--- src/rtl/jtbubl_gfx_romslot.sv ---
// Single-entry cached ROM read slot between the graphics engine and the SDRAM controller.
// A repeat of the last fetched word answers in the same cycle with no SDRAM traffic.
module jtbubl_gfx_romslot #(
    parameter int             AW     = 19,
    parameter int             SDW    = 22,
    parameter logic [SDW-1:0] OFFSET = 22'h08_0000
) (
    input  logic           clk,
    input  logic           rst,
    input  logic           downloading,
    input  logic           slot_cs,
    input  logic [AW-1:0]  slot_addr,
    output logic [15:0]    slot_dout,
    output logic           slot_ok,
    output logic [SDW-1:0] sdram_addr,
    output logic           sdram_req,
    input  logic           sdram_ack,
    input  logic           data_rdy,
    input  logic [15:0]    sdram_data
);

    typedef enum logic [1:0] {
        IDLE,
        WAIT_ACK,
        WAIT_DATA
    } state_t;

    state_t         state_q, state_d;
    logic [AW-1:0]  req_addr_q, req_addr_d;
    logic [AW-1:0]  cached_addr_q, cached_addr_d;
    logic           valid_q, valid_d;
    logic [15:0]    dout_q, dout_d;
    logic [SDW-1:0] sdram_addr_q, sdram_addr_d;
    logic           sdram_req_q, sdram_req_d;

    logic hit;
    logic miss;

    // A stale entry keeps answering its own address while a different word is in flight.
    assign hit     = valid_q & (slot_addr == cached_addr_q);
    assign miss    = slot_cs & ~downloading & ~hit;
    assign slot_ok = slot_cs & hit & ~downloading;

    assign slot_dout  = dout_q;
    assign sdram_addr = sdram_addr_q;
    assign sdram_req  = sdram_req_q;

    always_comb begin
        // NOTE: every _d gets its hold value first so no path through the case leaves a latch.
        state_d       = state_q;
        req_addr_d    = req_addr_q;
        cached_addr_d = cached_addr_q;
        valid_d       = valid_q;
        dout_d        = dout_q;
        sdram_addr_d  = sdram_addr_q;
        sdram_req_d   = sdram_req_q;

        if (downloading) begin
            // Flush: drop any in-flight request; late data_rdy then lands in IDLE and is ignored.
            state_d     = IDLE;
            sdram_req_d = 1'b0;
            valid_d     = 1'b0;
        end else begin
            case (state_q)
                IDLE: begin
                    if (miss) begin
                        req_addr_d   = slot_addr;
                        sdram_addr_d = OFFSET + SDW'(slot_addr);
                        sdram_req_d  = 1'b1;
                        state_d      = WAIT_ACK;
                    end
                end
                WAIT_ACK: begin
                    if (sdram_ack) begin
                        sdram_req_d = 1'b0;
                        state_d     = WAIT_DATA;
                    end
                end
                WAIT_DATA: begin
                    if (data_rdy) begin
                        dout_d        = sdram_data;
                        cached_addr_d = req_addr_q;
                        valid_d       = 1'b1;
                        state_d       = IDLE;
                    end
                end
                default: state_d = IDLE;
            endcase
        end
    end

    always_ff @(posedge clk) begin
        // NOTE: state registers use non-blocking assignments so every flop samples pre-edge values.
        if (rst) begin
            state_q       <= IDLE;
            req_addr_q    <= '0;
            cached_addr_q <= '0;
            valid_q       <= 1'b0;
            dout_q        <= '0;
            sdram_addr_q  <= '0;
            sdram_req_q   <= 1'b0;
        end else begin
            state_q       <= state_d;
            req_addr_q    <= req_addr_d;
            cached_addr_q <= cached_addr_d;
            valid_q       <= valid_d;
            dout_q        <= dout_d;
            sdram_addr_q  <= sdram_addr_d;
            sdram_req_q   <= sdram_req_d;
        end
    end

endmodule

--- config.mk ---
export PLATFORM = ihp-sg13g2
export DESIGN_NAME = jtbubl_gfx_romslot
export DESIGN_NICKNAME = d
export VERILOG_FILES = /design/src/rtl/jtbubl_gfx_romslot.sv
export SDC_FILE = /design/constraint.sdc
export NUM_CORES = 1
export LEC_CHECK = 0
export BUFFER_PORTS_ARGS = -buffer_cell sg13g2_buf_2
export CELL_PAD_IN_SITES_DETAIL_PLACEMENT = 2
export CELL_PAD_IN_SITES_GLOBAL_PLACEMENT = 2
export CORE_ASPECT_RATIO = 0.75
export CORE_MARGIN = 18
export CORE_UTILIZATION = 37
export DETAILED_ROUTE_END_ITERATION = 16
export PLACE_DENSITY = 0.87
export SYNTH_ARGS = -nofsm -noshare
export SYNTH_HDL_FRONTEND = slang
export SYNTH_SLANG_ARGS = --single-unit
--- constraint.sdc ---
create_clock -name clk -period 2 [get_ports clk]
set_clock_uncertainty 0.2 [all_clocks]
set_input_delay 0.2 -clock clk [delete_from_list [all_inputs] [get_ports clk]]
set_output_delay 0.2 -clock clk [all_outputs]
set_load 0.01 [all_outputs]
* Word level (Yosys, flattened, before mapping)
Index checks and enable logic that the tools add are counted. W data, S select, Z words.
Word-level totals: bits in latches 0, memory bits (writable) 0, flip-flop bits (word level) 80, memories 0, ROM bits 0
Operators by class: muxes and demuxes 7, div/mod/pow operators 0, shift-type cells 0, order comparisons 0, add/subtract/negate cells 1, equality and inequality tests 6, bitwise gates (word level) 7, multiply operators 0, reductions and logical operators 8
Operators with widths (count):
- $add A20 B19 Y21 const A | 1
- $eq A19 B19 Y1 | 1
- $reduce_and A3 Y1 | 4
- $mux W2 | 3
- $ne A2 B2 Y1 const B | 3
- $pmux W2 S3 | 1
- $and A1 B1 Y1 | 5
- $eq A2 B1 Y1 const B | 1
- $eq A2 B2 Y1 const B | 1
- $logic_not A2 Y1 | 1
- $mux W1 | 2
- $not A1 Y1 | 2
- $pmux W1 S2 | 1
- $reduce_and A2 Y1 | 1
- $reduce_bool A2 Y1 | 1
- $reduce_or A2 Y1 | 1

* Longest topological paths before layout
Gate-level depths: netlist of the first run.
depth in word-level cells 6, depth in mapped cells 7, mapped depth without buffers 5

* Worst setup path after synthesis of the first run
OpenSTA, ideal clock, no wires.
path type input -> output, start input slot_addr[17], end output slot_ok, arrival 0.910 ns, path buffers 1, slack 0.690 ns, required time 1.600 ns, stages on the path 6, path through xor2_1 > nor4_2 > and2_1 > buf_1 > nand2_1 > nor2_1
On the way: longest elaborated chain between the ends 4
RTL lines:
- start: declaration | RTL line 12 | input logic [AW-1:0] slot_addr,
- $eq A19 B19 Y1 | RTL line 40 | assign hit = valid_q & (slot_addr == cached_addr_q);
- $and A1 B1 Y1 | RTL line 40
- $and A1 B1 Y1 (2 in a row) | RTL line 42 | assign slot_ok = slot_cs & hit & ~downloading;
- end: declaration | RTL line 14 | output logic slot_ok,
Every way passes these cells.

* Final worst setup path of the first run
start input slot_addr[6], end output slot_ok
Same word-level chain as after synthesis.

==> flow_summary_export.csv, run 1 <==
group,metric,value,unit
status,status,"finished with violations",
status,violations,"fanout limit",
timing,min_period_over_period,96.8,%
pwr,p_leak,474,nW
routing,wl_metal4,381,µm
pwr,power_per_cell_area,436,mW/mm²
yosys,syn-cell-area,0.00571,mm²
placement,gp_congestion,0.476,
worst_setup_path,path_common_cell,"buf_2",
pwr,ir_worst_vdd,0.00567,V
timing,finalHoldViolCount,0,
timing,tightest_slew,0.221,ns
timing,worst_slack,0.0635,ns
routing,antenna_left,0,
global_route,grt_pass1_wl,27.5,mm
routing,wl_per_cell,31.4,µm
worst_setup_path,cp_cell_sequence,"dlygate4sd3_1 -> buf_2 -> xor2_1 -> nor4_2 -> and2_1 -> nand2_1 -> nor2_1 -> buf_2",
run,cap_violations,0,
cts,cts.sinks,59,
routing,wl_metal3,7.10,mm
floorplanning,start_util,37.7,%
cells_and_area,layout.nets,619,
global_route,grt_max_degree,17,
cts,clkLatencyLatePin,0.30,ns
yosys,synth_seq_cells,59,
yosys,syn_inst,377,
placement,pre_cts_ws,0.325,ns
worst_setup_path,critPathSlowestCell,"dlygate4sd3_1",
yosys,yosys.area.top_type,"dfrbpq_1",
timing,final.setup.tns,0,ns
timing,clock.fmax,516,MHz
global_route,overflow,0,
routing,vias,3331,
global_route,grt_pass1_vias,3676,
worst_setup_path,cp_data_arrival_time,1.54,ns
worst_setup_path,cp.required,1.60,ns
timing,rsz0062_at_grt,"false",
yosys,avgSynthCellArea,15.1,µm²
cells_and_area,fill_cells,961,
cts,cts_root_buf,"buf_8",
routing,drt_wl_total,18.2,mm
routing,drt_iter0_drc,186,
global_route,grt_usage,9.79,%
cts,cts_buffers,17,
cts,clockBufferDepth,2,
floorplanning,die_x,179,µm
timing,slew_viol_final,0,
cts,cts_tree,"done",
worst_setup_path,path_class,"input port to primary output",
timing,max_slew_margin,91.2,%
cells_and_area,seq_area,0.00289,mm²
cells_and_area,most-common-layout-cells,"83 x buf_2, 74 x nand2_1, 59 x dfrbpq_1, 59 x tiehi",
floorplanning,num_io_pins,81,
timing,drv_fanout,1,
worst_setup_path,max_stage_delay,0.36,ns
worst_setup_path,cp_max_fo,6,
cells_and_area,area_growth,43.9,%
yosys,synth.yosys.seq_area_share,50.6,%
cts,clk_pin_slew,0.03,ns
cells_and_area,diodes,0,
cts,cts.htree.levels,4,
placement,dp.final_hpwl,11.3,mm
floorplanning,row_count,28,
yosys,ys.flop_type,"dfrbpq_1",
worst_setup_path,cp-start-kind,"input port",
placement,io_buffer_count,78,
cells_and_area,multi_input_area,0.00247,mm²
cells_and_area,final_util,54.3,%
floorplanning,num_tap_cells,0,
global_route,antenna_found_initial,0,
routing,metal2Wirelength,10.8,mm
yosys,ys_top_cells_by_area,"dfrbpq_1 51%, nand2_1 9.4%, a21oi_1 6.4%",
routing,viasPerCell,5.73,
cells_and_area,drive_gt1_share,18.2,%
hold_path,hold_path_class,"input port to flop",
cells_and_area,final_common_cell,"buf_2",
routing,dr.pass1.iters,4,
yosys,synth.yosys.warnings,1,
yosys,yosysUniqueCellTypes,27,
worst_setup_path,critPathBufInv,3,
worst_setup_path,end_kind,"primary output",
timing,setup_viol,0,
floorplanning,die-height,144,µm
yosys,synthDominantCellAreaShare,50.6,%
timing,period_needed,1.94,ns
routing,drc,0,
worst_setup_path,cp_top_family,"simple AND/OR/NAND/NOR gates",
floorplanning,die_area,0.0258,mm²
pwr,p_total,3.58,mW
floorplanning,core,0.0151,mm²
==> per-stage QoR <==
step           area [µm²]  std cells  hold WS, ns
2_1_floorplan        6140        436       0.0819
3_3_place_gp         6950        529       0.0844
3_5_place_dp         6950        529       0.0895
4_1_cts              8180        579      0.00585
5_1_grt              8210        581       0.0249
6_report             8210        581       0.0180
==> per-layer routing <==
layer,global-route usage (%),vias to the layer above,part of all wire (%)
Metal1,-,1647,-
Metal2,27.3,1632,59
Metal3,13.3,52,39
Metal4,0.232,0,2.1
Metal5,0,-,0
==> what timing repair did <==
| action | 4_1_cts | 5_1_grt |
|---|---|---|
| hold buffers | 28 | 0 |
| hold endpoints to repair | 32 | 0 |
| setup endpoints to repair | 0 | 1 |
| resized for setup | 0 | 0 |
| setup buffers | 0 | 2 |
==> cells in the mapped netlist (7+ instances only) <==
master    instances
a21oi_1          40
nand2b_1         21
nand2_1          74
inv_1            21
xnor2_1          12
buf_1            25
nor3_1           19
xor2_1            7
nor2b_1          20
dfrbpq_1         59
nand3_1          38
a22oi_1          19
==> cells by family (layout without fill, tap and decap cells) <==
kind of cell    count (synthesis)  in the layout  synth area share, %
xor+xnor                       19             19                 4.83
compound gates                 60             60                 10.2
flops                          59             59                 50.6
simple gates                  187            187                 28.2
other cells                     2             61                0.254
buf+inv                        50            195                 5.91
==> state kept, by name, summed over array words and instances, names as in the netlist <==
| name | count |
|---|---|
| cached_addr_q | 19 |
| state_q | 2 |
| valid_q | 1 |
| req_addr_q | 18 |
| slot_dout | 16 |
| sdram_addr | 2 |
| sdram_req | 1 |
==> power breakdown <==
part	switching, mW	internal (mW)
Combinational	0.117	0.108
Clock	0.495	1.20
Sequential	0.0198	1.64
Total	0.632	2.95
==> final cells by class <==
cell class / instances / area share (%)
tie cells: 61 / 5.39
inverters: 21 / 1.39
clock inverters: 5 / 0.331
repair buffers: 152 / 18.6
multi-input cells: 266 / 30.0
flip-flops and latches: 59 / 35.2
clock buffers: 17 / 9.12
==> final timing paths <==
kind                                 start                     endpoint  slack (ns)  cells past startpoint
max                           slot_addr[6]                      slot_ok        0.06                      8
min                           slot_addr[3]   req_addr_q[3]$_SDFFE_PP0P_        0.02                      5
max reg2reg  cached_addr_q[6]$_SDFFE_PP0P_  req_addr_q[14]$_SDFFE_PP0P_        0.35                      7
min reg2reg         sdram_req$_SDFFE_PP0P_       sdram_req$_SDFFE_PP0P_        0.10                      2
==> worst register-to-register path, delay by kind of cell (launching register included) <==
family | cells | stage delay (ns)
xor gates and xnor gates | 1 | 0.14
DFF | 1 | 0.19
and+or+nand+nor | 4 | 0.63
buffers and inverters | 2 | 0.37
Note: power is estimated with default switching activity, not from simulation.
==> run 2: changes to the inputs <==
- CELL_PAD_IN_SITES_DETAIL_PLACEMENT: 2 -> unset
- CELL_PAD_IN_SITES_GLOBAL_PLACEMENT: 2 -> unset
- CORE_UTILIZATION: 37 -> 59
- GPL_ROUTABILITY_DRIVEN: unset -> 0
- PLACE_DENSITY: 0.87 -> 0.88
==> flow_summary_export.csv, run 2 (same netlist as run 1, synthesis figures left out) <==
group,metric,value,unit
pwr,p_sw,0.468,mW
run,cap_violations,0,
pwr,internal_power,2.37,mW
timing,finalHoldViolCount,0,
timing,clock.fmax,524,MHz
worst_setup_path,crit-reg2reg-launch,"state_q[1]$_SDFFE_PP0P_",
global_route,grt_usage,10.6,%
hold_path,hold_depth,5,
hold_path,hold_path_class,"input port to flop",
cells_and_area,area_growth,40.3,%
cells_and_area,largest_reg_flops,19,
cells_and_area,seq_area,0.00289,mm²
worst_setup_path,rr_worst_depth,6,
floorplanning,num_io_pins,81,
routing,antenna_left,0,
cts,cts_tree,"done",
routing,drc,0,
global_route,grt_pass1_vias,3168,
worst_setup_path,critPathSlowestCell,"dlygate4sd3_1",
timing,drv_fanout,1,
timing,worst_slack,0.0907,ns
pwr,power_per_cell_area,354,mW/mm²
global_route,grt_max_degree,17,
placement,dp.final_hpwl,9.82,mm
worst_setup_path,cp.required,1.60,ns
cells_and_area,most-common-layout-cells,"81 x buf_2, 74 x nand2_1, 59 x dfrbpq_1, 59 x tiehi",
placement,io_buffer_count,78,
worst_setup_path,path_class,"input port to primary output",
placement,place_inst,525,
floorplanning,num_tap_cells,0,
worst_setup_path,cp_top_family,"simple AND/OR/NAND/NOR gates",
worst_setup_path,r2r-end,"req_addr_q[9]$_SDFFE_PP0P_",
cts,clockBufferDepth,2,
routing,vias,3324,
hold_path,min_to,"req_addr_q[3]$_SDFFE_PP0P_",
cells_and_area,final_common_cell,"buf_2",
floorplanning,core,0.00942,mm²
routing,dr.pass1.iters,5,
pwr,seq_power_share,58.5,%
worst_setup_path,cp-start-kind,"input port",
timing,setup_viol,0,
routing,drt_iter0_drc,300,
routing,drt_wl_total,13.9,mm
cells_and_area,layout.nets,625,
global_route,antenna_found_initial,0,
floorplanning,die_x,150,µm
routing,wl_per_cell,23.6,µm
worst_setup_path,rrSetupSlack,0.42,ns
cells_and_area,multi_input_area,0.00247,mm²
worst_setup_path,cp_cell_sequence,"dlygate4sd3_1 -> buf_2 -> xnor2_1 -> nand4_1 -> nor3_2 -> nand2_1 -> nor2_1 -> buf_2",
timing,min_period_over_period,95.5,%
timing,final.setup.tns,0,ns
cells_and_area,diodes,0,
worst_setup_path,cp_data_arrival_time,1.51,ns
pwr,switching_share,16.5,%
cells_and_area,fill_cells,339,
pwr,p_leak,151,nW
placement,pre_cts_ws,0.363,ns
global_route,overflow,0,
floorplanning,die_area,0.0181,mm²
worst_setup_path,max_stage_delay,0.36,ns
worst_setup_path,cp_max_fo,5,
timing,rsz0062_at_grt,"false",
floorplanning,row_count,22,
routing,viasPerCell,5.66,
status,status,"finished with violations",
worst_setup_path,path_common_cell,"buf_2",
cts,clkLatencyLatePin,0.33,ns
pwr,clkPwrFrac,33.5,%
global_route,grt_pass1_wl,21.3,mm
worst_setup_path,end_kind,"primary output",
cts,cts_root_buf,"buf_4",
status,violations,"fanout limit",
cells_and_area,drive_gt1_share,17.9,%
pwr,ir_worst_vdd,0.00547,V
hold_path,min_from,"slot_addr[3]",
floorplanning,die-height,121,µm
floorplanning,start_util,60.6,%
timing,period_needed,1.91,ns
cells_and_area,top_register,"cached_addr_q",
cts,cts.htree.levels,4,
cts,cts_buffers,17,
cts,cts.sinks,59,
timing,max_slew_margin,92.3,%
cells_and_area,layout.cells.non_filler,587,
timing,slew_viol_final,0,
pwr,pwr-share-comb,8.0,%
cts,clk_pin_slew,0.03,ns
worst_setup_path,critPathBufInv,3,
timing,tightest_slew,0.193,ns
## run 2: cell count changes in the layout (fill, tap and decap cells not counted), sizes merged
cell,previous run,this run
buf,141,135
dlygate4sd3,28,40
## run 2: area by class of cell
class,count,area share [%]
tie cells,61,5.53
inverters,21,1.43
flip-flops and latches,59,36.1
clock buffers,17,4.89
multi-input cells,266,30.8
repair buffers,158,20.9
clock inverters,5,0.340
## run 2: worst min-delay path: cells and delay by family
family / cells / cell delay, ns
simple gates: 3 / 0.18
buf+inv: 2 / 0.10
## run 2: worst max-delay path by stage
| stage | from | endpoint | slack, ns | cells after the start |
|---|---|---|---|---|
| after floorplan | slot_addr[17] | slot_ok | 0.69 | 6 |
| after global placement | slot_addr[2] | req_addr_q[12]$_SDFFE_PP0P_ | 0.47 | 9 |
| after detailed placement | slot_addr[10] | req_addr_q[10]$_SDFFE_PP0P_ | 0.36 | 9 |
| after CTS | slot_addr[9] | slot_ok | 0.1 | 8 |
| after global routing | slot_addr[9] | slot_ok | 0.003 | 8 |
| final | slot_addr[2] | slot_ok | 0.09 | 8 |
## run 2: power by group through the flow
stage,Combinational [mW],Sequential (mW),Clock (mW)
2_1_floorplan,0.0879,1.67,0
3_3_place_gp,0.167,1.67,0
3_5_place_dp,0.172,1.67,0
4_1_cts,0.220,1.66,0.960
5_1_grt,0.247,1.66,1.02
6_report,0.227,1.66,0.951
## run 2: through the flow
| stage | area (µm²) | power, mW | hold slack (ns) | util [%] |
|---|---|---|---|---|
| 6_report | 8010 | 2.84 | 0.00964 | 85.0 |
| 5_1_grt | 8010 | 2.92 | 0.0425 | 85.0 |
| 4_1_cts | 8010 | 2.84 | 0.0120 | 85.0 |
| 3_5_place_dp | 6930 | 1.85 | 0.0909 | 73.6 |
| 3_3_place_gp | 6930 | 1.84 | 0.0852 | 73.6 |
| 2_1_floorplan | 6140 | 1.76 | 0.0819 | - |
## run 2: what timing repair did
action                                  CTS  global route
setup buffers                             0             0
resized for setup                         0             1
hold endpoints to repair                 42             0
endpoints found under the setup margin    0             1
hold buffers                             40             0
## run 2: routing by layer
layer | track usage [%] | routed length, µm | vias up | share of wire (%)
Metal5 | 0 | 0 | - | 0
Metal4 | 0.183 | 908 | 0 | 6.5
Metal2 | 29.7 | 7590 | 1492 | 55
Metal1 | - | - | 1655 | -
Metal3 | 14.7 | 5370 | 177 | 39
==> run 3: changes to the inputs <==
- PLACE_DENSITY: 0.88 -> 0.86
==> flow_summary_export.csv, run 3 (same netlist as run 1, synthesis figures left out) <==
group,metric,value,unit
cts,cts_buffers,17,
routing,wl_per_cell,26.0,µm
global_route,grt_usage,11.8,%
global_route,grt_pass1_wl,23.5,mm
timing,setup_viol,0,
global_route,antenna_found_initial,0,
routing,antenna_left,0,
pwr,ir_worst_vdd,0.00462,V
worst_setup_path,rr_worst_depth,6,
timing,min_period_over_period,94.1,%
routing,wl_metal4,1.21,mm
floorplanning,num_tap_cells,0,
worst_setup_path,cp-start-kind,"input port",
worst_setup_path,cp_max_fo,6,
timing,max_slew_margin,89.6,%
run,cap_violations,0,
cts,clk_pin_slew,0.03,ns
worst_setup_path,cp_cell_sequence,"dlygate4sd3_1 -> buf_2 -> xor2_1 -> nor4_2 -> and2_1 -> nand2_1 -> nor2_1 -> buf_2",
placement,io_buffer_count,78,
floorplanning,num_io_pins,81,
status,status,"finished with violations",
timing,final.setup.tns,0,ns
cts,cts.htree.levels,4,
routing,dr.pass1.iters,4,
global_route,grt_pass1_vias,3379,
timing,drv_fanout,1,
floorplanning,start_util,60.6,%
status,violations,"fanout limit",
worst_setup_path,max_stage_delay,0.38,ns
floorplanning,row_count,22,
routing,viasPerCell,5.78,
cts,cts.sinks,59,
timing,tightest_slew,0.260,ns
cts,cts_root_buf,"buf_4",
pwr,power_per_cell_area,356,mW/mm²
timing,slew_viol_final,0,
floorplanning,die-height,121,µm
cells_and_area,largest_reg_flops,19,
worst_setup_path,path_class,"input port to primary output",
cells_and_area,layout.nets,626,
worst_setup_path,cp.required,1.60,ns
cells_and_area,multi_input_area,0.00247,mm²
timing,finalHoldViolCount,0,
cts,clkLatencyLatePin,0.33,ns
timing,clock.fmax,531,MHz
cells_and_area,diodes,0,
placement,dp.final_hpwl,9.68,mm
cells_and_area,drive_gt1_share,17.5,%
routing,drt_wl_total,15.3,mm
timing,rsz0062_at_grt,"false",
worst_setup_path,cp_data_arrival_time,1.48,ns
cells_and_area,fill_cells,344,
cts,clockBufferDepth,2,
worst_setup_path,end_kind,"primary output",
routing,vias,3397,
timing,worst_slack,0.118,ns
cells_and_area,most-common-layout-cells,"81 x buf_2, 74 x nand2_1, 59 x dfrbpq_1, 59 x tiehi, 42 x dlygate4sd3_1",
hold_path,hold_depth,5,
floorplanning,die_area,0.0181,mm²
routing,drc,0,
cts,cts_tree,"done",
worst_setup_path,path_common_cell,"buf_2",
global_route,overflow,0,
routing,wl_metal3,5.81,mm
worst_setup_path,critPathSlowestCell,"dlygate4sd3_1",
cts,cts_resized,0,
global_route,grt_max_degree,17,
floorplanning,core,0.00942,mm²
cells_and_area,final_common_cell,"buf_2",
routing,metal2Wirelength,8.23,mm
cells_and_area,top_register,"cached_addr_q",
cells_and_area,seq_area,0.00289,mm²
cells_and_area,area_growth,40.4,%
timing,period_needed,1.88,ns
placement,pre_cts_ws,0.364,ns
floorplanning,die_x,150,µm
hold_path,hold_path_class,"input port to flop",
pwr,p_leak,148,nW
routing,drt_iter0_drc,181,
==> run 3: cell types whose count changed in the layout (fill, tap and decap cells not counted) <==
cell	delta
and2_1	+1
and2_2	-1
buf_8	-1
dlygate4sd3_1	+2
==> run 3: power breakdown <==
part           switching [mW]  internal [mW]
combinational           0.112          0.119
clock                   0.359          0.609
sequential             0.0171           1.64
==> run 3: cell type report <==
class,instances,area share (%)
Clock inverter,5,0.340
Tie cell,61,5.52
Sequential cell,59,36.1
Inverter,21,1.43
Multi-Input combinational cell,266,30.8
Clock buffer,17,4.89
Timing Repair Buffer,159,21.0
==> run 3: path summary, 6_finish.rpt <==
path	slack, ns	endpoint	start
setup / recovery	0.12	slot_ok	slot_addr[9]
hold / removal	0.01	req_addr_q[6]$_SDFFE_PP0P_	slot_addr[6]
setup reg to reg	0.31	slot_dout[1]$_SDFFE_PP0P_	state_q[1]$_SDFFE_PP0P_
hold reg to reg	0.10	sdram_addr[19]$_SDFFE_PP0P_	sdram_addr[19]$_SDFFE_PP0P_
==> run 3: metrics by stage <==
stage / power [mW] / std cells / utilization [%] / instance area [µm²] / hold slack, ns
floorplan: 1.76 / 436 / - / 6140 / 0.0819
global placement: 1.84 / 524 / 73.3 / 6910 / 0.0813
detailed placement: 1.84 / 524 / 73.3 / 6910 / 0.0871
CTS: 2.83 / 588 / 85.1 / 8010 / 0.0129
global route: 2.94 / 588 / 85.1 / 8010 / 0.0181
finish: 2.86 / 588 / 85.1 / 8010 / 0.00996
==> run 3: timing repair <==
item | CTS | global route
hold buffers | 42 | 0
setup buffers | 0 | 0
setup endpoints to repair | 0 | 0
hold endpoints to repair | 42 | 0
==> run 3: per-layer routing <==
metal,share of wire [%],vias up,global-route usage [%]
Metal5,0.24,-,0
Metal4,7.9,3,1.28
Metal3,38,168,16.1
Metal2,54,1566,31.9
Metal1,-,1660,-
==> run 3: critical path: cells and delay by family <==
family | cells | cell delay, ns
XOR/XNOR | 1 | 0.11
AND/OR/NAND/NOR | 4 | 0.59
buffers and inverters | 3 | 0.57
